The PDK used here is ASAP7 with modified .lib files: the timing, capacitance and power values were changed, while the .lef, .gds and wire RC files are unchanged. All results below are for the modified .lib, and differ from what the original PDK gives.

<file path="config.mk">
export PLATFORM = asap7
export DESIGN_NAME = uart_alu_if
export DESIGN_NICKNAME = d
export VERILOG_FILES = /design/src/rtl/uart_alu_pkg.sv /design/src/rtl/uart_alu_if_alu.sv /design/src/rtl/uart_alu_if.sv
export SDC_FILE = /design/constraint.sdc
export NUM_CORES = 1
export LEC_CHECK = 0
export ABC_AREA = 1
export BUFFER_PORTS_ARGS = -buffer_cell BUFx2_ASAP7_75t_R
export CORE_AREA = 1 1 9.1 11.3
export CORNER = TC
export CTS_CLUSTER_DIAMETER = 10
export DETAILED_ROUTE_END_ITERATION = 16
export DIE_AREA = 0 0 10.1 12.3
export GPL_ROUTABILITY_DRIVEN = 0
export GPL_TIMING_DRIVEN = 1
export PLACE_DENSITY_LB_ADDON = 0.12
export SLEW_MARGIN = 0
export SYNTH_ARGS = -nofsm -noshare
export SYNTH_HDL_FRONTEND = slang
export SYNTH_SLANG_ARGS = --single-unit
export TC_NLDM_LIB_FILES = /design/modified/asap7sc7p5t_AO_RVT_TT_nldm_211120.lib /design/modified/asap7sc7p5t_INVBUF_RVT_TT_nldm_220122.lib /design/modified/asap7sc7p5t_OA_RVT_TT_nldm_211120.lib /design/modified/asap7sc7p5t_SIMPLE_RVT_TT_nldm_211120.lib /design/modified/asap7sc7p5t_SEQ_RVT_TT_nldm_220123.lib
</file>
<file path="constraint.sdc">
# times in ps, capacitances in fF
create_clock -name i_clk -period 440 [get_ports i_clk]
set_input_delay 88 -clock i_clk [delete_from_list [all_inputs] [get_ports i_clk]]
set_output_delay 88 -clock i_clk [all_outputs]
set_load 2 [all_outputs]
</file>
<file path="src/rtl/uart_alu_pkg.sv">
// Shared definitions for the UART calculator sequencer: opcode values, ASCII
// opcode aliases and the sequencer FSM encoding.
package uart_alu_pkg;

  localparam logic [7:0] OP_SRL = 8'h02;
  localparam logic [7:0] OP_SRA = 8'h03;
  localparam logic [7:0] OP_ADD = 8'h20;
  localparam logic [7:0] OP_SUB = 8'h22;
  localparam logic [7:0] OP_AND = 8'h24;
  localparam logic [7:0] OP_OR  = 8'h25;
  localparam logic [7:0] OP_XOR = 8'h26;
  localparam logic [7:0] OP_NOR = 8'h27;

  // '&' (0x26) is deliberately absent: that code is already XOR.
  localparam logic [7:0] ASCII_ADD = 8'h2B;
  localparam logic [7:0] ASCII_SUB = 8'h2D;
  localparam logic [7:0] ASCII_OR  = 8'h7C;
  localparam logic [7:0] ASCII_XOR = 8'h5E;
  localparam logic [7:0] ASCII_SRL = 8'h3E;

  typedef enum logic [2:0] {
    ST_WAIT_A,
    ST_WAIT_OP,
    ST_WAIT_B,
    ST_EXEC,
    ST_SEND,
    ST_WAIT_TX
  } state_t;

endpackage

</file>
<file path="src/rtl/uart_alu_if_alu.sv">
// Combinational calculator ALU. Defining UART_ALU_ASCII_OP_EN makes the opcode
// decoder also accept the ASCII operator aliases.
module alu
  import uart_alu_pkg::*;
#(
  parameter int NB_BITS = 8,
  parameter int NB_OP   = 8
) (
  input  logic [NB_BITS-1:0] a,
  input  logic [NB_BITS-1:0] b,
  input  logic [NB_OP-1:0]   op,
  output logic [NB_BITS-1:0] result
);

  logic [NB_OP-1:0] op_canon;
  logic [31:0]      shamt;
  logic             shift_oor;

  assign shamt     = 32'(b);
  assign shift_oor = (shamt >= 32'(NB_BITS));

`ifdef UART_ALU_ASCII_OP_EN
  always_comb begin
    op_canon = op;
    case (op)
      NB_OP'(ASCII_ADD): op_canon = NB_OP'(OP_ADD);
      NB_OP'(ASCII_SUB): op_canon = NB_OP'(OP_SUB);
      NB_OP'(ASCII_OR):  op_canon = NB_OP'(OP_OR);
      NB_OP'(ASCII_XOR): op_canon = NB_OP'(OP_XOR);
      NB_OP'(ASCII_SRL): op_canon = NB_OP'(OP_SRL);
      default:           op_canon = op;
    endcase
  end
`else
  assign op_canon = op;
`endif

  always_comb begin
    result = '0;
    case (op_canon)
      NB_OP'(OP_ADD): result = a + b;
      NB_OP'(OP_SUB): result = a - b;
      NB_OP'(OP_AND): result = a & b;
      NB_OP'(OP_OR):  result = a | b;
      NB_OP'(OP_XOR): result = a ^ b;
      NB_OP'(OP_NOR): result = ~(a | b);
      NB_OP'(OP_SRL): result = shift_oor ? '0 : (a >> b);
      // Oversized arithmetic shifts saturate to the sign fill.
      NB_OP'(OP_SRA): result = shift_oor ? {NB_BITS{a[NB_BITS-1]}}
                                         : $unsigned($signed(a) >>> b);
      default:        result = '0;
    endcase
  end

endmodule

</file>
<file path="src/rtl/uart_alu_if.sv">
// Sequencer between UART rx and tx: collects A, opcode, B, evaluates them and
// hands the result to the transmitter. Optional macro: UART_ALU_ASCII_OP_EN.
module uart_alu_if
  import uart_alu_pkg::*;
#(
  parameter int NB_BITS = 8,
  parameter int NB_OP   = 8
) (
  input  logic               i_clk,
  input  logic               i_rst,
  input  logic [NB_BITS-1:0] i_rx_data,
  input  logic               i_rx_done,
  input  logic               i_tx_done,
  output logic [NB_BITS-1:0] o_tx_data,
  output logic               o_tx_start,
  output logic               o_busy,
  output logic               o_drop
);

  state_t             state_reg, state_next;
  logic [NB_BITS-1:0] a_reg, a_next;
  logic [NB_OP-1:0]   op_reg, op_next;
  logic [NB_BITS-1:0] b_reg, b_next;
  logic [NB_BITS-1:0] result_reg, result_next;
  logic               busy_reg, busy_next;
  logic               drop_reg, drop_next;
  logic               tx_start;
  logic [NB_BITS-1:0] alu_result;

  alu #(
    .NB_BITS(NB_BITS),
    .NB_OP  (NB_OP)
  ) u_alu (
    .a     (a_reg),
    .b     (b_reg),
    .op    (op_reg),
    .result(alu_result)
  );

  always_ff @(posedge i_clk) begin
    if (!i_rst) begin
      state_reg  <= ST_WAIT_A;
      a_reg      <= '0;
      op_reg     <= '0;
      b_reg      <= '0;
      result_reg <= '0;
      busy_reg   <= 1'b0;
      drop_reg   <= 1'b0;
    end else begin
      state_reg  <= state_next;
      a_reg      <= a_next;
      op_reg     <= op_next;
      b_reg      <= b_next;
      result_reg <= result_next;
      busy_reg   <= busy_next;
      drop_reg   <= drop_next;
    end
  end

  always_comb begin
    state_next  = state_reg;
    a_next      = a_reg;
    op_next     = op_reg;
    b_next      = b_reg;
    result_next = result_reg;
    drop_next   = 1'b0;
    tx_start    = 1'b0;
    case (state_reg)
      ST_WAIT_A: if (i_rx_done) begin
        a_next     = i_rx_data;
        state_next = ST_WAIT_OP;
      end
      ST_WAIT_OP: if (i_rx_done) begin
        op_next    = NB_OP'(i_rx_data);
        state_next = ST_WAIT_B;
      end
      ST_WAIT_B: if (i_rx_done) begin
        b_next     = i_rx_data;
        state_next = ST_EXEC;
      end
      ST_EXEC: begin
        result_next = alu_result;
        drop_next   = i_rx_done;
        state_next  = ST_SEND;
      end
      ST_SEND: begin
        tx_start   = 1'b1;
        drop_next  = i_rx_done;
        state_next = ST_WAIT_TX;
      end
      ST_WAIT_TX: begin
        if (i_tx_done) begin
          // A byte arriving with tx_done starts the next operation directly.
          state_next = ST_WAIT_A;
          if (i_rx_done) begin
            a_next     = i_rx_data;
            state_next = ST_WAIT_OP;
          end
        end else begin
          drop_next = i_rx_done;
        end
      end
      default: state_next = ST_WAIT_A;
    endcase
    busy_next = (state_next == ST_EXEC) || (state_next == ST_SEND) ||
                (state_next == ST_WAIT_TX);
  end

  assign o_tx_data  = result_reg;
  assign o_tx_start = tx_start;
  assign o_busy     = busy_reg;
  assign o_drop     = drop_reg;

endmodule

</file>
<file path="asap7_excerpts/config.mk">
# From asap7/config.mk (excerpt)
# The design's config.mk overrides what is set with ?=.
export DONT_USE_CELLS          = *x1p*_ASAP7* *xp*_ASAP7*
export DONT_USE_CELLS          += SDF* ICG*
export MIN_ROUTING_LAYER       ?= M2
export MIN_CLK_ROUTING_LAYER   ?= M4
export MAX_ROUTING_LAYER       ?= M7
</file>
<file path="asap7_excerpts/tech.lef">
# From asap7/lef/asap7_tech_1x_201209.lef (excerpt)
LAYER M2
  TYPE ROUTING ;
  DIRECTION HORIZONTAL ;
  WIDTH 0.018 ;
  PITCH 0.045 0.036 ;
END M2
LAYER M3
  TYPE ROUTING ;
  DIRECTION VERTICAL ;
  PITCH 0.036 ;
  WIDTH 0.018 ;
END M3
LAYER M4
  TYPE ROUTING ;
  DIRECTION HORIZONTAL ;
  PITCH 0.048 ;
  WIDTH 0.024 ;
END M4
LAYER M5
  TYPE ROUTING ;
  DIRECTION VERTICAL ;
  PITCH 0.048 ;
  WIDTH 0.024 ;
END M5
LAYER M6
  TYPE ROUTING ;
  DIRECTION HORIZONTAL ;
  PITCH 0.064 ;
  WIDTH 0.032 ;
END M6
LAYER M7
  TYPE ROUTING ;
  DIRECTION VERTICAL ;
  PITCH 0.064 ;
  WIDTH 0.032 ;
  TYPE ROUTING ;
  DIRECTION VERTICAL ;
END M7
# From asap7/lef/asap7sc7p5t_28_R_1x_220121a.lef (excerpt)
SITE asap7sc7p5t
  CLASS CORE ;
  SIZE 0.054 BY 0.270 ;
END asap7sc7p5t
</file>
<file path="asap7_excerpts/setRC.tcl">
# From asap7/setRC.tcl (excerpt)
# kohm/um and fF/um, for estimates until the routed wires are extracted.
set_layer_rc -layer M2 -resistance 4.62311E-02 -capacitance 1.84542E-01
set_layer_rc -layer M3 -resistance 3.63251E-02 -capacitance 1.53955E-01
set_layer_rc -layer M4 -resistance 2.03083E-02 -capacitance 1.89434E-01
set_layer_rc -layer M5 -resistance 1.93005E-02 -capacitance 1.71593E-01
set_layer_rc -layer M6 -resistance 1.18619E-02 -capacitance 1.76146E-01
set_layer_rc -layer M7 -resistance 1.25311E-02 -capacitance 1.47030E-01
set_wire_rc -signal -resistance 3.23151E-02 -capacitance 1.73323E-01
set_wire_rc -clock -resistance 5.13971E-02 -capacitance 1.44549E-01
</file>
<file path="asap7_excerpts/modified/cells.lib">
/* modified .lib: these are not the original PDK's values */
/* Excerpt of the modified library that the flow read. Cells: for some kinds of gate, the type with
   the most instances after synthesis. Some cells of the worst setup path after synthesis are
   included. Delay tables are given for some arcs of that path, cut to the rows and columns near its
   slews and loads. Where several tables fit an arc's edges, the slowest sets its delay; tables that
   set no delay on this path are left out. Further tables are examples, with their first few index
   points only. All files have the units and conditions of the first. Everything else is left out.
   */
/* /design/modified/asap7sc7p5t_AO_RVT_TT_nldm_211120.lib (modified) */
library (asap7sc7p5t_AO_RVT_TT_nldm_211120) {
  delay_model : table_lookup;
  capacitive_load_unit (1,ff);
  leakage_power_unit : "1pW";
  time_unit : "1ps";
  voltage_unit : "1V";
  nom_voltage : 0.7;
  lu_table_template (delay_template_7x7_x1) {
    variable_1 : input_net_transition;
    variable_2 : total_output_net_capacitance;
  }
  cell (AO21x1_ASAP7_75t_R) {
    area : 0.08748;
    leakage_power () {
      value : 180.786;
    }
    pin (Y) {
      direction : output;
      function : "(A1 * A2) + (B)";
      timing () {
        related_pin : "A1";
        timing_sense : positive_unate;
        timing_type : combinational;
        cell_rise (delay_template_7x7_x1) {
          index_1 ("5, 10");
          index_2 ("0.72, 1.44, 2.88");
          values ( \
            "17.8382, 21.3394, 27.7014", \
            "19.0235, 22.523, 28.8792" \
          );
        }
      }
    }
    pin (A1) {
      direction : input;
      capacitance : 0.422579;
      rise_capacitance : 0.422579;
      fall_capacitance : 0.416084;
    }
    pin (A2) {
      direction : input;
      capacitance : 0.433215;
      rise_capacitance : 0.433215;
      fall_capacitance : 0.432904;
    }
    pin (B) {
      direction : input;
      capacitance : 0.43376;
      rise_capacitance : 0.429028;
      fall_capacitance : 0.43376;
    }
  }
}
/* /design/modified/asap7sc7p5t_INVBUF_RVT_TT_nldm_220122.lib (modified) */
library (asap7sc7p5t_INVBUF_RVT_TT_nldm_211120) {
  lu_table_template (delay_template_7x7_x1) {
    variable_1 : input_net_transition;
    variable_2 : total_output_net_capacitance;
  }
  cell (BUFx2_ASAP7_75t_R) {
    area : 0.0729;
    leakage_power () {
      value : 197.818;
    }
    pin (Y) {
      direction : output;
      function : "A";
      timing () {
        related_pin : "A";
        timing_sense : positive_unate;
        timing_type : combinational;
        cell_rise (delay_template_7x7_x1) {
          index_1 ("5, 10, 20");
          index_2 ("1.44, 2.88");
          values ( \
            "16.9677, 20.2898", \
            "18.7488, 22.0011", \
            "21.9856, 25.2599" \
          );
        }
      }
    }
    pin (A) {
      direction : input;
      capacitance : 0.55565;
      rise_capacitance : 0.55565;
      fall_capacitance : 0.555599;
    }
  }
  cell (INVx1_ASAP7_75t_R) {
    area : 0.04374;
    leakage_power () {
      value : 46.0429;
    }
    pin (Y) {
      direction : output;
      function : "!A";
      timing () {
        related_pin : "A";
        timing_sense : negative_unate;
        timing_type : combinational;
        cell_rise (delay_template_7x7_x1) {
          index_1 ("5, 10, 20");
          index_2 ("0.72, 1.44, 2.88");
          values ( \
            "4.28243, 6.10158, 9.65681", \
            "5.3936, 7.20186, 10.734", \
            "7.18778, 9.46653, 13.1221" \
          );
        }
      }
    }
    pin (A) {
      direction : input;
      capacitance : 0.533138;
      rise_capacitance : 0.533138;
      fall_capacitance : 0.532896;
    }
  }
}
/* /design/modified/asap7sc7p5t_OA_RVT_TT_nldm_211120.lib (modified) */
library (asap7sc7p5t_OA_RVT_TT_nldm_211120) {
  lu_table_template (delay_template_7x7_x1) {
    variable_1 : input_net_transition;
    variable_2 : total_output_net_capacitance;
  }
  cell (OA211x2_ASAP7_75t_R) {
    area : 0.11664;
    leakage_power () {
      value : 255.098;
    }
    pin (Y) {
      direction : output;
      function : "(A1 * B * C) + (A2 * B * C)";
    }
    pin (A1) {
      direction : input;
      capacitance : 0.492973;
      rise_capacitance : 0.487954;
      fall_capacitance : 0.492973;
    }
    pin (A2) {
      direction : input;
      capacitance : 0.522077;
      rise_capacitance : 0.521818;
      fall_capacitance : 0.522077;
    }
    pin (B) {
      direction : input;
      capacitance : 0.39775;
      rise_capacitance : 0.39775;
      fall_capacitance : 0.391424;
    }
    pin (C) {
      direction : input;
      capacitance : 0.408499;
      rise_capacitance : 0.408499;
      fall_capacitance : 0.399815;
    }
  }
  cell (OA21x2_ASAP7_75t_R) {
    area : 0.10206;
    pin (Y) {
      direction : output;
      function : "(A1 * B) + (A2 * B)";
      timing () {
        related_pin : "B";
        timing_sense : positive_unate;
        timing_type : combinational;
        when : "(A1 * !A2)";
        cell_fall (delay_template_7x7_x1) {
          index_1 ("5, 10");
          index_2 ("1.44, 2.88");
          values ( \
            "18.938, 22.2842", \
            "20.9553, 24.2984" \
          );
        }
      }
    }
    pin (A1) {
      direction : input;
      capacitance : 0.560231;
      rise_capacitance : 0.552616;
      fall_capacitance : 0.560231;
    }
    pin (A2) {
      direction : input;
      capacitance : 0.59074;
      rise_capacitance : 0.589763;
      fall_capacitance : 0.59074;
    }
    pin (B) {
      direction : input;
      capacitance : 0.578381;
      rise_capacitance : 0.578381;
      fall_capacitance : 0.570762;
    }
  }
}
/* /design/modified/asap7sc7p5t_SIMPLE_RVT_TT_nldm_211120.lib (modified) */
library (asap7sc7p5t_SIMPLE_RVT_TT_nldm_211120) {
  lu_table_template (delay_template_7x7_x1) {
    variable_1 : input_net_transition;
    variable_2 : total_output_net_capacitance;
  }
  power_lut_template (power_template_7x7_x1) {
    variable_1 : input_transition_time;
    variable_2 : total_output_net_capacitance;
  }
  cell (AND3x1_ASAP7_75t_R) {
    area : 0.08748;
    leakage_power () {
      value : 140.056;
    }
    pin (Y) {
      direction : output;
      function : "(A * B * C)";
      timing () {
        related_pin : "A";
        timing_sense : positive_unate;
        timing_type : combinational;
        cell_rise (delay_template_7x7_x1) {
          index_1 ("5, 10");
          index_2 ("0.72, 1.44");
          values ( \
            "24.0935, 28.2542", \
            "25.5189, 29.7316" \
          );
        }
      }
    }
    pin (A) {
      direction : input;
      capacitance : 0.424624;
      rise_capacitance : 0.424153;
      fall_capacitance : 0.424624;
    }
    pin (B) {
      direction : input;
      capacitance : 0.398171;
      rise_capacitance : 0.398171;
      fall_capacitance : 0.389593;
    }
    pin (C) {
      direction : input;
      capacitance : 0.397649;
      rise_capacitance : 0.397649;
      fall_capacitance : 0.388279;
    }
  }
  cell (FAx1_ASAP7_75t_R) {
    area : 0.20412;
    leakage_power () {
      value : 318.284;
    }
    pin (CON) {
      direction : output;
      function : "(!A * !B) + (!A * !CI) + (!B * !CI)";
    }
    pin (SN) {
      direction : output;
      function : "(A * B * !CI) + (A * !B * CI) + (!A * B * CI) + (!A * !B * !CI)";
      timing () {
        related_pin : "CON";
        timing_sense : negative_unate;
        timing_type : combinational_rise;
        when : "(!A * !B * CI)";
        cell_rise (delay_template_7x7_x1) {
          index_1 ("20, 40, 80");
          index_2 ("0.72, 1.44");
          values ( \
            "18.1453, 22.9732", \
            "23.8915, 30.0315", \
            "31.5426, 40.1575" \
          );
        }
      }
    }
    pin (A) {
      direction : input;
      capacitance : 1.80869;
      rise_capacitance : 1.80506;
      fall_capacitance : 1.80869;
    }
    pin (B) {
      direction : input;
      capacitance : 1.97674;
      rise_capacitance : 1.9759;
      fall_capacitance : 1.97674;
    }
    pin (CI) {
      direction : input;
      capacitance : 1.47952;
      rise_capacitance : 1.47738;
      fall_capacitance : 1.47952;
    }
  }
  cell (NAND2x1_ASAP7_75t_R) {
    area : 0.08748;
    leakage_power () {
      value : 103.096;
    }
    pin (Y) {
      direction : output;
      function : "(!A) + (!B)";
      internal_power () {
        related_pin : "B";
        rise_power (power_template_7x7_x1) {
          index_1 ("5, 10, 20");
          index_2 ("0.72, 1.44");
          values ( \
            "0.14736, 0.153222", \
            "0.141563, 0.146156", \
            "0.135828, 0.139322" \
          );
        }
      }
    }
    pin (A) {
      direction : input;
      capacitance : 0.92087;
      rise_capacitance : 0.92087;
      fall_capacitance : 0.887193;
    }
    pin (B) {
      direction : input;
      capacitance : 0.921008;
      rise_capacitance : 0.919624;
      fall_capacitance : 0.921008;
    }
  }
  cell (NAND2x2_ASAP7_75t_R) {
    area : 0.1458;
    pin (Y) {
      direction : output;
      function : "(!A) + (!B)";
      timing () {
        related_pin : "B";
        timing_sense : negative_unate;
        timing_type : combinational;
        cell_rise (delay_template_7x7_x1) {
          index_1 ("20, 40, 80");
          index_2 ("2.88, 5.76, 11.52");
          values ( \
            "10.3208, 13.9089, 20.9523", \
            "13.8143, 18.3501, 25.6272", \
            "18.8477, 24.9548, 34.1617" \
          );
        }
      }
    }
    pin (A) {
      direction : input;
      capacitance : 1.78751;
      rise_capacitance : 1.78751;
      fall_capacitance : 1.71821;
    }
    pin (B) {
      direction : input;
      capacitance : 1.89675;
      rise_capacitance : 1.89547;
      fall_capacitance : 1.89675;
    }
  }
  cell (NOR2x1_ASAP7_75t_R) {
    area : 0.08748;
    leakage_power () {
      value : 96.8341;
    }
    pin (Y) {
      direction : output;
      function : "(!A * !B)";
      timing () {
        related_pin : "B";
        timing_sense : negative_unate;
        timing_type : combinational;
        cell_fall (delay_template_7x7_x1) {
          index_1 ("10, 20");
          index_2 ("2.88, 5.76, 11.52");
          values ( \
            "10.6891, 16.7562, 28.9472", \
            "12.9136, 19.0444, 31.2123" \
          );
        }
      }
      internal_power () {
        related_pin : "B";
        rise_power (power_template_7x7_x1) {
          index_1 ("5, 10");
          index_2 ("0.72, 1.44, 2.88");
          values ( \
            "0.166499, 0.169762, 0.172107", \
            "0.16122, 0.166241, 0.167634" \
          );
        }
      }
    }
    pin (A) {
      direction : input;
      capacitance : 0.761034;
      rise_capacitance : 0.732445;
      fall_capacitance : 0.761034;
    }
    pin (B) {
      direction : input;
      capacitance : 0.773057;
      rise_capacitance : 0.773057;
      fall_capacitance : 0.77118;
    }
  }
  cell (OR3x1_ASAP7_75t_R) {
    area : 0.08748;
    leakage_power () {
      value : 113.604;
    }
    pin (Y) {
      direction : output;
      function : "(A) + (B) + (C)";
      timing () {
        related_pin : "A";
        timing_sense : positive_unate;
        timing_type : combinational;
        cell_rise (delay_template_7x7_x1) {
          index_1 ("5, 10");
          index_2 ("0.72, 1.44, 2.88");
          values ( \
            "8.64806, 10.6372, 14.4175", \
            "9.73726, 11.7227, 15.5089" \
          );
        }
      }
    }
    pin (A) {
      direction : input;
      capacitance : 0.567849;
      rise_capacitance : 0.567849;
      fall_capacitance : 0.565836;
    }
    pin (B) {
      direction : input;
      capacitance : 0.53094;
      rise_capacitance : 0.520073;
      fall_capacitance : 0.53094;
    }
    pin (C) {
      direction : input;
      capacitance : 0.531214;
      rise_capacitance : 0.519334;
      fall_capacitance : 0.531214;
    }
  }
  cell (XOR2x2_ASAP7_75t_R) {
    area : 0.16038;
    leakage_power () {
      value : 289.547;
    }
    pin (Y) {
      direction : output;
      function : "(A * !B) + (!A * B)";
      timing () {
        related_pin : "A";
        timing_sense : positive_unate;
        timing_type : combinational;
        when : "!B";
        cell_rise (delay_template_7x7_x1) {
          index_1 ("5, 10");
          index_2 ("1.44, 2.88, 5.76");
          values ( \
            "13.6624, 15.9795, 19.9506", \
            "14.3779, 16.6934, 20.6644" \
          );
        }
      }
    }
    pin (A) {
      direction : input;
      capacitance : 0.709044;
      rise_capacitance : 0.646143;
      fall_capacitance : 0.709044;
    }
    pin (B) {
      direction : input;
      capacitance : 0.748464;
      rise_capacitance : 0.748464;
      fall_capacitance : 0.742539;
    }
  }
}
/* /design/modified/asap7sc7p5t_SEQ_RVT_TT_nldm_220123.lib (modified) */
library (asap7sc7p5t_SEQ_RVT_TT_nldm_220123) {
  lu_table_template (delay_template_7x7) {
    variable_1 : input_net_transition;
    variable_2 : total_output_net_capacitance;
  }
  power_lut_template (passive_power_template_7x1) {
    variable_1 : input_transition_time;
  }
  cell (DFFHQNx1_ASAP7_75t_R) {
    area : 0.2916;
    leakage_power () {
      value : 236.629;
    }
    pin (QN) {
      direction : output;
      function : "IQN";
      timing () {
        related_pin : "CLK";
        timing_sense : non_unate;
        timing_type : rising_edge;
        cell_fall (delay_template_7x7) {
          index_1 ("5, 10");
          index_2 ("2.88, 5.76");
          values ( \
            "37.1353, 44.9639", \
            "38.2304, 46.0592" \
          );
        }
      }
    }
    pin (CLK) {
      direction : input;
      capacitance : 0.479483;
      rise_capacitance : 0.479212;
      fall_capacitance : 0.479483;
      internal_power () {
        when : "(!D * !QN)";
        fall_power (passive_power_template_7x1) {
          index_1 ("5, 10");
          values ( \
            "0.361517, 0.359355" \
          );
        }
      }
    }
    pin (D) {
      direction : input;
      capacitance : 0.56441;
      rise_capacitance : 0.56441;
      fall_capacitance : 0.561263;
    }
    ff (IQN,IQNN) {
      clocked_on : "CLK";
      next_state : "!D";
    }
  }
}
</file>
The following results are with the modified .lib, not the original.
=== Word-level counts from Yosys, hierarchy flattened ===
Cells that the tools add are included.

* Equal/unequal tests: 17
* Bitwise logic cells: 4
* Mux-type cells: 15
* Add/sub/neg operators: 2
* Shift operators: 2
* Reductions and logical operators: 8
* Order comparisons: 1

{| class="wikitable"
|+ Operators with widths
! kind !! count
|-
| case mux 8 bit (8 select lines) || 1
|-
| == test 8 x 6 -> 1 bit, second input constant || 6
|-
| 2-to-1 mux 8 bit || 4
|-
| case mux 3 bit (6 select lines) || 1
|-
| == test 8 x 2 -> 1 bit, second input constant || 2
|-
| case mux 8 bit (2 select lines) || 1
|-
| == test 3 bit, second input constant || 4
|-
| 2-to-1 mux 3 bit || 4
|-
| == test 3 x 2 -> 1 bit, second input constant || 3
|-
| adder 8 bit || 1
|-
| bitwise AND 8 bit || 1
|-
| greater-or-equal comparator 8 x 4 -> 1 bit, second input constant || 1
|-
| NOT 8 bit || 1
|-
| bitwise OR 8 bit || 1
|-
| >> shifter 8 x 8 -> 8 bit || 1
|-
| >>> shifter 8 x 8 -> 8 bit || 1
|-
| subtractor 8 bit || 1
|-
| XOR 8 bit || 1
|-
| AND reduction 2 bit || 3
|-
| == test 3 x 1 -> 1 bit, second input constant || 1
|-
| zero test 3 bit || 1
|-
| 2-to-1 mux 1 bit || 3
|-
| logical OR 1 bit || 2
|-
| != test 2 bit, second input constant || 1
|-
| other kinds (3) || 3
|}

* Bits in registers: 37
* Output and inout bits: 11

=== Depth between registers and ports, before layout ===
* Word-level depth: 6
* Depth in mapped cells: 17

=== By module ===
A second synthesis with hierarchy kept.

* Cell total of the unflattened synthesis: 564
* Area, all modules: 61.950 µm²

{| class="wikitable"
|+ By module, submodules not included
! module !! instances !! cells each !! area an instance (µm²)
|-
| alu || 1 || 343 || 34.103
|-
| uart_alu_if || 1 || 221 || 27.848
|}

=== Worst setup path before layout ===
No wires, ideal clock.

* Path type: register to register
* From: register op_reg[0]
* To: register result_reg[1], in the netlist o_tx_data[1]
* Stages on the path, launching flop included: 12
* Period minus slack after synthesis: 218.9 ps
* Data required time: 430.9 ps
* Setup time: 9.1 ps
* Setup slack: 221.1 ps
* Arrival time: 209.8 ps
* Cells stage by stage: DFFHQNx1 NAND2x1 NOR2x1 NAND2x2 NAND2x1 NAND2x1 FAx1 NAND2x1 OA21x2 NAND3x1 NOR3x1 NOR2x1

* Longest elaborated chain between the ends: 2
* Elaborated cells on any way between the ends: 9

{| class="wikitable"
|+ Ends and longest elaborated chain
! element !! line !! RTL
|-
| start: declaration || uart_alu_if.sv:22 || <nowiki>logic [NB_OP-1:0] op_reg, op_next;</nowiki>
|-
| start signal: assignment || uart_alu_if.sv:52 || <nowiki>op_reg <= op_next;</nowiki>
|-
| == test 8 x 2 -> 1 bit or == test 8 x 6 -> 1 bit (tied branches) || uart_alu_if_alu.sv:40 || <nowiki>case (op_canon)</nowiki>
|-
| case mux 8 bit (8 select lines) * || uart_alu_if_alu.sv:40 ||
|-
| end signal: assignment || uart_alu_if.sv:54 || <nowiki>result_reg <= result_next;</nowiki>
|-
| end: declaration || uart_alu_if.sv:24 || <nowiki>logic [NB_BITS-1:0] result_reg, result_next;</nowiki>
|}

Every way passes the cells marked *; elsewhere a longest branch is shown, timed or not.
A chain may end at the register's enable or synchronous reset.

=== Worst setup path after layout ===
* From: register b_reg[1]
* To: register result_reg[1], in the netlist o_tx_data[1]

* Longest elaborated chain between the ends: 3
* Elaborated cells on any way between the ends: 12

{| class="wikitable"
|+ Ends and longest elaborated chain
! element !! line !! RTL
|-
| start: declaration || uart_alu_if.sv:23 || <nowiki>logic [NB_BITS-1:0] b_reg, b_next;</nowiki>
|-
| start signal: assignment || uart_alu_if.sv:53 || <nowiki>b_reg <= b_next;</nowiki>
|-
| greater-or-equal comparator 8 x 4 -> 1 bit (tied with other cells) || uart_alu_if_alu.sv:20 || <nowiki>assign shift_oor = (shamt >= 32'(NB_BITS));</nowiki>
|-
| 2-to-1 mux 8 bit (tied with other cells) || uart_alu_if_alu.sv:49 || <nowiki>NB_OP'(OP_SRA): result = shift_oor ? {NB_BITS{a[NB_BITS-1]}}</nowiki>
|-
| case mux 8 bit (8 select lines) * || uart_alu_if_alu.sv:40 ||
|}

Marks and branches as above.

=== The excerpt's cells in the synthesized netlist ===
{| class="wikitable"
|+ Cells by type
! cell !! count !! area (µm²)
|-
| NAND2x1 || 96 || 8.398
|-
| NOR2x1 || 75 || 6.561
|-
| INVx1 || 59 || 2.581
|-
| DFFHQNx1 || 37 || 10.789
|-
| OR3x1 || 27 || 2.362
|-
| AO21x1 || 24 || 2.100
|-
| OA211x2 || 16 || 1.866
|-
| AND3x1 || 14 || 1.225
|-
| OA21x2 || 13 || 1.327
|-
| XOR2x2 || 11 || 1.764
|-
| BUFx2 || 11 || 0.802
|-
| FAx1 || 1 || 0.204
|-
| NAND2x2 || 1 || 0.146
|-
| types not in the excerpt (22) || 91 || 11.708
|-
| total || 476 || 51.832
|}

=== Cell delays on the worst setup path before layout ===
No wires, ideal clock.

* Path type: register to register
* Clock arrival at the launching flip-flop: 0.0 ps

{| class="wikitable"
|+ Arcs
! cell !! pins !! edge in and out !! slew at the input (ps) !! fanout !! load capacitance (fF) !! arc delay (ps) !! output arrival (ps)
|-
| DFFHQNx1 || CLK to QN || rise to fall || 0.0 || 9 || 4.93 || 41.6 || 41.6
|-
| NAND2x1 || A to Y || fall to rise || 30.2 || 3 || 1.81 || 14.5 || 56.1
|-
| NOR2x1 || B to Y || rise to fall || 16.4 || 4 || 4.67 || 15.9 || 72.0
|-
| NAND2x2 || B to Y || fall to rise || 24.3 || 8 || 6.48 || 15.8 || 87.7
|-
| NAND2x1 || B to Y || rise to fall || 21.8 || 1 || 0.92 || 6.9 || 94.6
|-
| NAND2x1 || B to Y || fall to rise || 7.8 || 2 || 2.90 || 11.2 || 105.8
|-
| FAx1 || B to CON || rise to fall || 19.6 || 2 || 1.56 || 27.9 || 133.7
|-
| FAx1 || CON to SN || fall to rise || 39.9 || 1 || 0.92 || 25.6 || 159.3
|-
| NAND2x1 || A to Y || rise to fall || 48.2 || 1 || 0.57 || 8.0 || 167.3
|-
| OA21x2 || B to Y || fall to fall || 7.3 || 1 || 1.20 || 19.3 || 186.6
|-
| NAND3x1 || A to Y || fall to rise || 11.9 || 1 || 0.90 || 7.8 || 194.4
|-
| NOR3x1 || C to Y || rise to fall || 12.6 || 1 || 0.77 || 9.4 || 203.8
|-
| NOR2x1 || B to Y || fall to rise || 10.5 || 1 || 0.56 || 6.0 || 209.8
|}

* Arrival time: 209.8 ps
* Data required time: 430.9 ps
* Setup slack: 221.1 ps

The following results are with the modified .lib, not the original.
==> flow_summary.html <==
<table>
<tr><th>Metric</th><th>Value</th></tr>
<tr><th colspan="2">CTS</th></tr>
<tr><td>CTS H-Tree Depth</td><td>2</td></tr>
<tr><td>Number of CTS-inserted buffers</td><td>5</td></tr>
<tr><td>Maximum clock insertion buffer count</td><td>2</td></tr>
<tr><td>Root buffer cell</td><td>BUFx2_ASAP7_75t_R</td></tr>
<tr><td>CTS hold repair buffers</td><td>0</td></tr>
<tr><td>TritonCTS Sinks</td><td>37</td></tr>
<tr><td>Clock transition at the registers of the reported paths</td><td>38 ps</td></tr>
<tr><td>Number of resized instances in the post-cts repair step</td><td>0</td></tr>
<tr><td>CTS tree</td><td>built</td></tr>
<tr><td>Clock Latency Late Sink</td><td>55 ps</td></tr>
<tr><td>Buffers inserted during post-CTS setup optimization</td><td>0</td></tr>
<tr><th colspan="2">Die</th></tr>
<tr><td>Die Ht</td><td>12.3 µm</td></tr>
<tr><td>Core Box Area</td><td>80.4 µm²</td></tr>
<tr><td>Effective utilization at floorplan</td><td>64.5%</td></tr>
<tr><td>Num ports</td><td>23</td></tr>
<tr><td>Area of the die</td><td>124 µm²</td></tr>
<tr><td>Die width</td><td>10.1 µm</td></tr>
<tr><td>Number of cell rows</td><td>37</td></tr>
<tr><th colspan="2">Synthesis</th></tr>
<tr><td>Proportion of synthesized chip area in sequential cells</td><td>20.8%</td></tr>
<tr><td>Fraction of registers with async set/reset</td><td>0%</td></tr>
<tr><td>Predominant post-synthesis flop cell</td><td>DFFHQNx1_ASAP7_75t_R</td></tr>
<tr><td>Post-synth design cell area</td><td>51.8 µm²</td></tr>
<tr><td>Avg Inst Size Synth</td><td>0.109 µm²</td></tr>
<tr><td>Mapped Nets</td><td>489</td></tr>
<tr><td>Number of synthesized register bits</td><td>37</td></tr>
<tr><td>Netlist cell types</td><td>35</td></tr>
<tr><td>Gate count after technology mapping</td><td>476</td></tr>
<tr><td>YS warnings</td><td>1</td></tr>
<tr><th colspan="2">Placed design</th></tr>
<tr><td>Number of input and output port buffers inserted</td><td>22</td></tr>
<tr><td>Final HPWL DP</td><td>833 µm</td></tr>
<tr><th colspan="2">Power</th></tr>
<tr><td>Net switching power of the design</td><td>0.114 mW</td></tr>
<tr><td>Worst vdd rail ir drop</td><td>1440 µV</td></tr>
<tr><td>Comb power frac</td><td>44.5%</td></tr>
<tr><td>Share of power burned in the clock network</td><td>21.1%</td></tr>
<tr><td>Sequential cell fraction of total power</td><td>34.4%</td></tr>
<tr><td>Leakage</td><td>57.5 nW</td></tr>
<tr><td>Sw Share</td><td>49.7%</td></tr>
<tr><td>Cell internal pwr</td><td>0.115 mW</td></tr>
<tr><td>Pwr Density</td><td>4250 nW/µm²</td></tr>
<tr><th colspan="2">Routing</th></tr>
<tr><td>Remaining antenna violation count after routing</td><td>0</td></tr>
<tr><td>Drt pass-1 iters</td><td>3</td></tr>
<tr><td>Drt initial violations</td><td>45</td></tr>
<tr><td># DRC</td><td>0</td></tr>
<tr><td>Via count</td><td>3639</td></tr>
<tr><td>Routed wire length</td><td>999 µm</td></tr>
<tr><td>Vias per Instance</td><td>6.53</td></tr>
<tr><td>Average routed wire per standard cell</td><td>1.79 µm</td></tr>
<tr><th colspan="2">Global route</th></tr>
<tr><td>Overflow after GRT</td><td>0</td></tr>
<tr><td>Via count of the first global-routing pass</td><td>3432</td></tr>
<tr><td>Overall global routing resource usage</td><td>10.2%</td></tr>
<tr><td>Global-route wire length before repair</td><td>1590 µm</td></tr>
<tr><td>Maximum number of pins on one net before global-route repair</td><td>24</td></tr>
<tr><th colspan="2">Setup path</th></tr>
<tr><td>Critical Path AT</td><td>311 ps</td></tr>
<tr><td>Top delay family on crit path</td><td>flip-flops</td></tr>
<tr><td>Critical path fanouts, max</td><td>15</td></tr>
<tr><td>Sort of element at the start of the critical path</td><td>flop</td></tr>
<tr><td>Req. time, crit path</td><td>497 ps</td></tr>
<tr><td>Ordered cell list for the critical path</td><td>INVx1 -&gt; NAND3x1 -&gt; NAND2x1 -&gt; FAx1 -&gt; NAND2x1 -&gt; OA21x2 -&gt; NAND3x1 -&gt; NOR3x1 -&gt; NOR2x1</td></tr>
<tr><td>Type of element capturing the critical path</td><td>flop</td></tr>
<tr><td>Buf/Inv on CP</td><td>1</td></tr>
<tr><td>Type of the setup path with the least slack</td><td>flop to flop</td></tr>
<tr><td>Slowest cell on the critical path</td><td>DFFHQNx1_ASAP7_75t_R</td></tr>
<tr><td>Critical Path Max Stage Delay</td><td>69 ps</td></tr>
<tr><th colspan="2">STA</th></tr>
<tr><td>Smallest hold slack</td><td>36.2 ps</td></tr>
<tr><td>Hold Violations, Final</td><td>0</td></tr>
<tr><td>Setup repair after global routing missed its margin</td><td>false</td></tr>
<tr><td>Slew at the pin closest to its max-slew limit</td><td>94.5 ps</td></tr>
<tr><td>Post-route setup TNS</td><td>0 ps</td></tr>
<tr><td>Final worst-path cycle share</td><td>57.6%</td></tr>
<tr><td>Worst rel slew slack</td><td>70.5%</td></tr>
<tr><td>Final setup violating endpoints</td><td>0</td></tr>
<tr><td>Post-route clock skew</td><td>4.76 ps</td></tr>
<tr><td>Number of max-slew violations in the final report</td><td>0</td></tr>
<tr><td>Final worst path period need</td><td>253 ps</td></tr>
<tr><td>Maximum frequency from static timing analysis</td><td>3950 MHz</td></tr>
<tr><th colspan="2">Finish</th></tr>
<tr><td>Layout-stage area growth over the synthesis result</td><td>4.13%</td></tr>
<tr><td>Proportion of layout cells with a drive suffix above 1</td><td>18.4%</td></tr>
<tr><td>Layout fillers</td><td>455</td></tr>
<tr><td>Number of antenna repair diodes</td><td>0</td></tr>
<tr><td>Nets@finish</td><td>495</td></tr>
<tr><th colspan="2">Outcome</th></tr>
<tr><td>Run status</td><td>finished clean</td></tr>
<tr><th colspan="2">Worst hold path</th></tr>
<tr><td>HP Class</td><td>flop to flop</td></tr>
<tr><th colspan="2">Flow run</th></tr>
<tr><td>MaxCap Viol Count</td><td>0</td></tr>
</table>
[power groups by stage]
| stage | Sequential [mW] | Clock, mW | Combinational (mW) |
|---|---|---|---|
| floorplan | 0.0755 | 0 | 0.0978 |
| global placement | 0.0815 | 0 | 0.100 |
| detailed placement | 0.0816 | 0 | 0.102 |
| CTS | 0.0787 | 0.0490 | 0.102 |
| global route | 0.0794 | 0.0526 | 0.108 |
| finish | 0.0788 | 0.0483 | 0.102 |
[metal layers]
layer | track usage [%] | vias to the layer above | share of wire (%) | routed length [µm]
M1 | - | 1531 | - | -
M2 | 19.9 | 1909 | 34 | 338
M3 | 23.8 | 180 | 56 | 559
M4 | 2.34 | 19 | 7.3 | 73
M5 | 2.64 | 0 | 2.7 | 27
M6 | 0 | 0 | 0 | 0
M7 | 0 | - | 0 | 0
[cell usage in the layout, fill, tap and decap left out, types with 2 or more instances in the layout]
cell                   n
DFFHQNx1_ASAP7_75t_R  37
OR4x1_ASAP7_75t_R      3
OA21x2_ASAP7_75t_R    13
AND3x1_ASAP7_75t_R    14
NOR3x1_ASAP7_75t_R     6
XOR2x2_ASAP7_75t_R    11
INVx1_ASAP7_75t_R     60
NAND3x1_ASAP7_75t_R   20
OAI21x1_ASAP7_75t_R   12
OR3x1_ASAP7_75t_R     27
BUFx2_ASAP7_75t_R     27
XNOR2x2_ASAP7_75t_R    2
AOI21x1_ASAP7_75t_R   15
AO21x1_ASAP7_75t_R    24
NOR2x1_ASAP7_75t_R    75
OA211x2_ASAP7_75t_R   16
NOR2x2_ASAP7_75t_R     4
INVx4_ASAP7_75t_R      2
NAND2x1_ASAP7_75t_R   96
AOI22x1_ASAP7_75t_R    2
AND2x2_ASAP7_75t_R     6
[final timing paths]
kind | slack (ps) | endpoint | start | depth (start not counted)
worst min-delay path | 36 | op_reg[7] | op_reg[7] | 1
worst min register to register | 36 | op_reg[7] | op_reg[7] | 1
worst max register to register | 187 | o_tx_data[1] | b_reg[1] | 9
worst max-delay path | 187 | o_tx_data[1] | b_reg[1] | 9
[logic make-up after synthesis]
kind of cell	synth area share, %
and+or+nand+nor	47.9
xor gates and xnor gates	4.02
DFF	20.8
adders and majority gates	0.394
buffers and inverters	9.76
AOI/OAI and AO/OA	17.1
[final cells by class]
| class | instances | area, µm² | area share (%) |
|---|---|---|---|
| Multi-Input combinational cell | 354 | 36.0 | 66.7 |
| Sequential cell | 37 | 10.8 | 20.0 |
| Inverter | 62 | 2.83 | 5.24 |
| Tap cell | 74 | 2.16 | 4.00 |
| Timing Repair Buffer | 22 | 1.60 | 2.97 |
| Clock buffer | 5 | 0.365 | 0.675 |
| Clock inverter | 3 | 0.248 | 0.459 |
[metrics by stage]
stage | worst slack (ps) | area (µm²) | cells | power (mW) | utilization (%)
after floorplan | 221 | 51.8 | 476 | 0.173 | -
after global placement | 198 | 53.4 | 549 | 0.182 | 66.4
after detailed placement | 193 | 53.4 | 549 | 0.183 | 66.4
after CTS | 192 | 54.0 | 557 | 0.230 | 67.2
after global routing | 181 | 54.0 | 557 | 0.240 | 67.2
final | 187 | 54.0 | 557 | 0.229 | 67.2
[cell usage after synthesis (2+ instances only)]
library cell / n / share of area, %
OR4x1_ASAP7_75t_R: 3 / 0.59
INVx1_ASAP7_75t_R: 59 / 5.0
AND3x1_ASAP7_75t_R: 14 / 2.4
OAI21x1_ASAP7_75t_R: 12 / 2.7
AOI21x1_ASAP7_75t_R: 15 / 3.4
OR3x1_ASAP7_75t_R: 27 / 4.6
NOR2x1_ASAP7_75t_R: 75 / 13
AND2x2_ASAP7_75t_R: 6 / 1.0
AO21x1_ASAP7_75t_R: 24 / 4.1
DFFHQNx1_ASAP7_75t_R: 37 / 21
XOR2x2_ASAP7_75t_R: 11 / 3.4
AOI22x1_ASAP7_75t_R: 2 / 0.56
NAND2x1_ASAP7_75t_R: 96 / 16
BUFx2_ASAP7_75t_R: 11 / 1.5
NOR2x2_ASAP7_75t_R: 4 / 1.1
BUFx6f_ASAP7_75t_R: 3 / 0.84
NOR3x1_ASAP7_75t_R: 6 / 1.9
OA21x2_ASAP7_75t_R: 13 / 2.6
NAND3x1_ASAP7_75t_R: 20 / 6.2
XNOR2x2_ASAP7_75t_R: 2 / 0.62
BUFx3_ASAP7_75t_R: 7 / 1.2
OA211x2_ASAP7_75t_R: 16 / 3.6
[worst reg2reg max path, delay by kind of cell, from the launching register on]
family	cells	stage delay, ps
flip-flops	1	69
AND/OR/NAND/NOR	6	64
adder cells (fa/ha/maj)	1	62
buffers and inverters	1	35
AO/OA/AOI/OAI	1	26
Power figures use the tool's default switching activity.
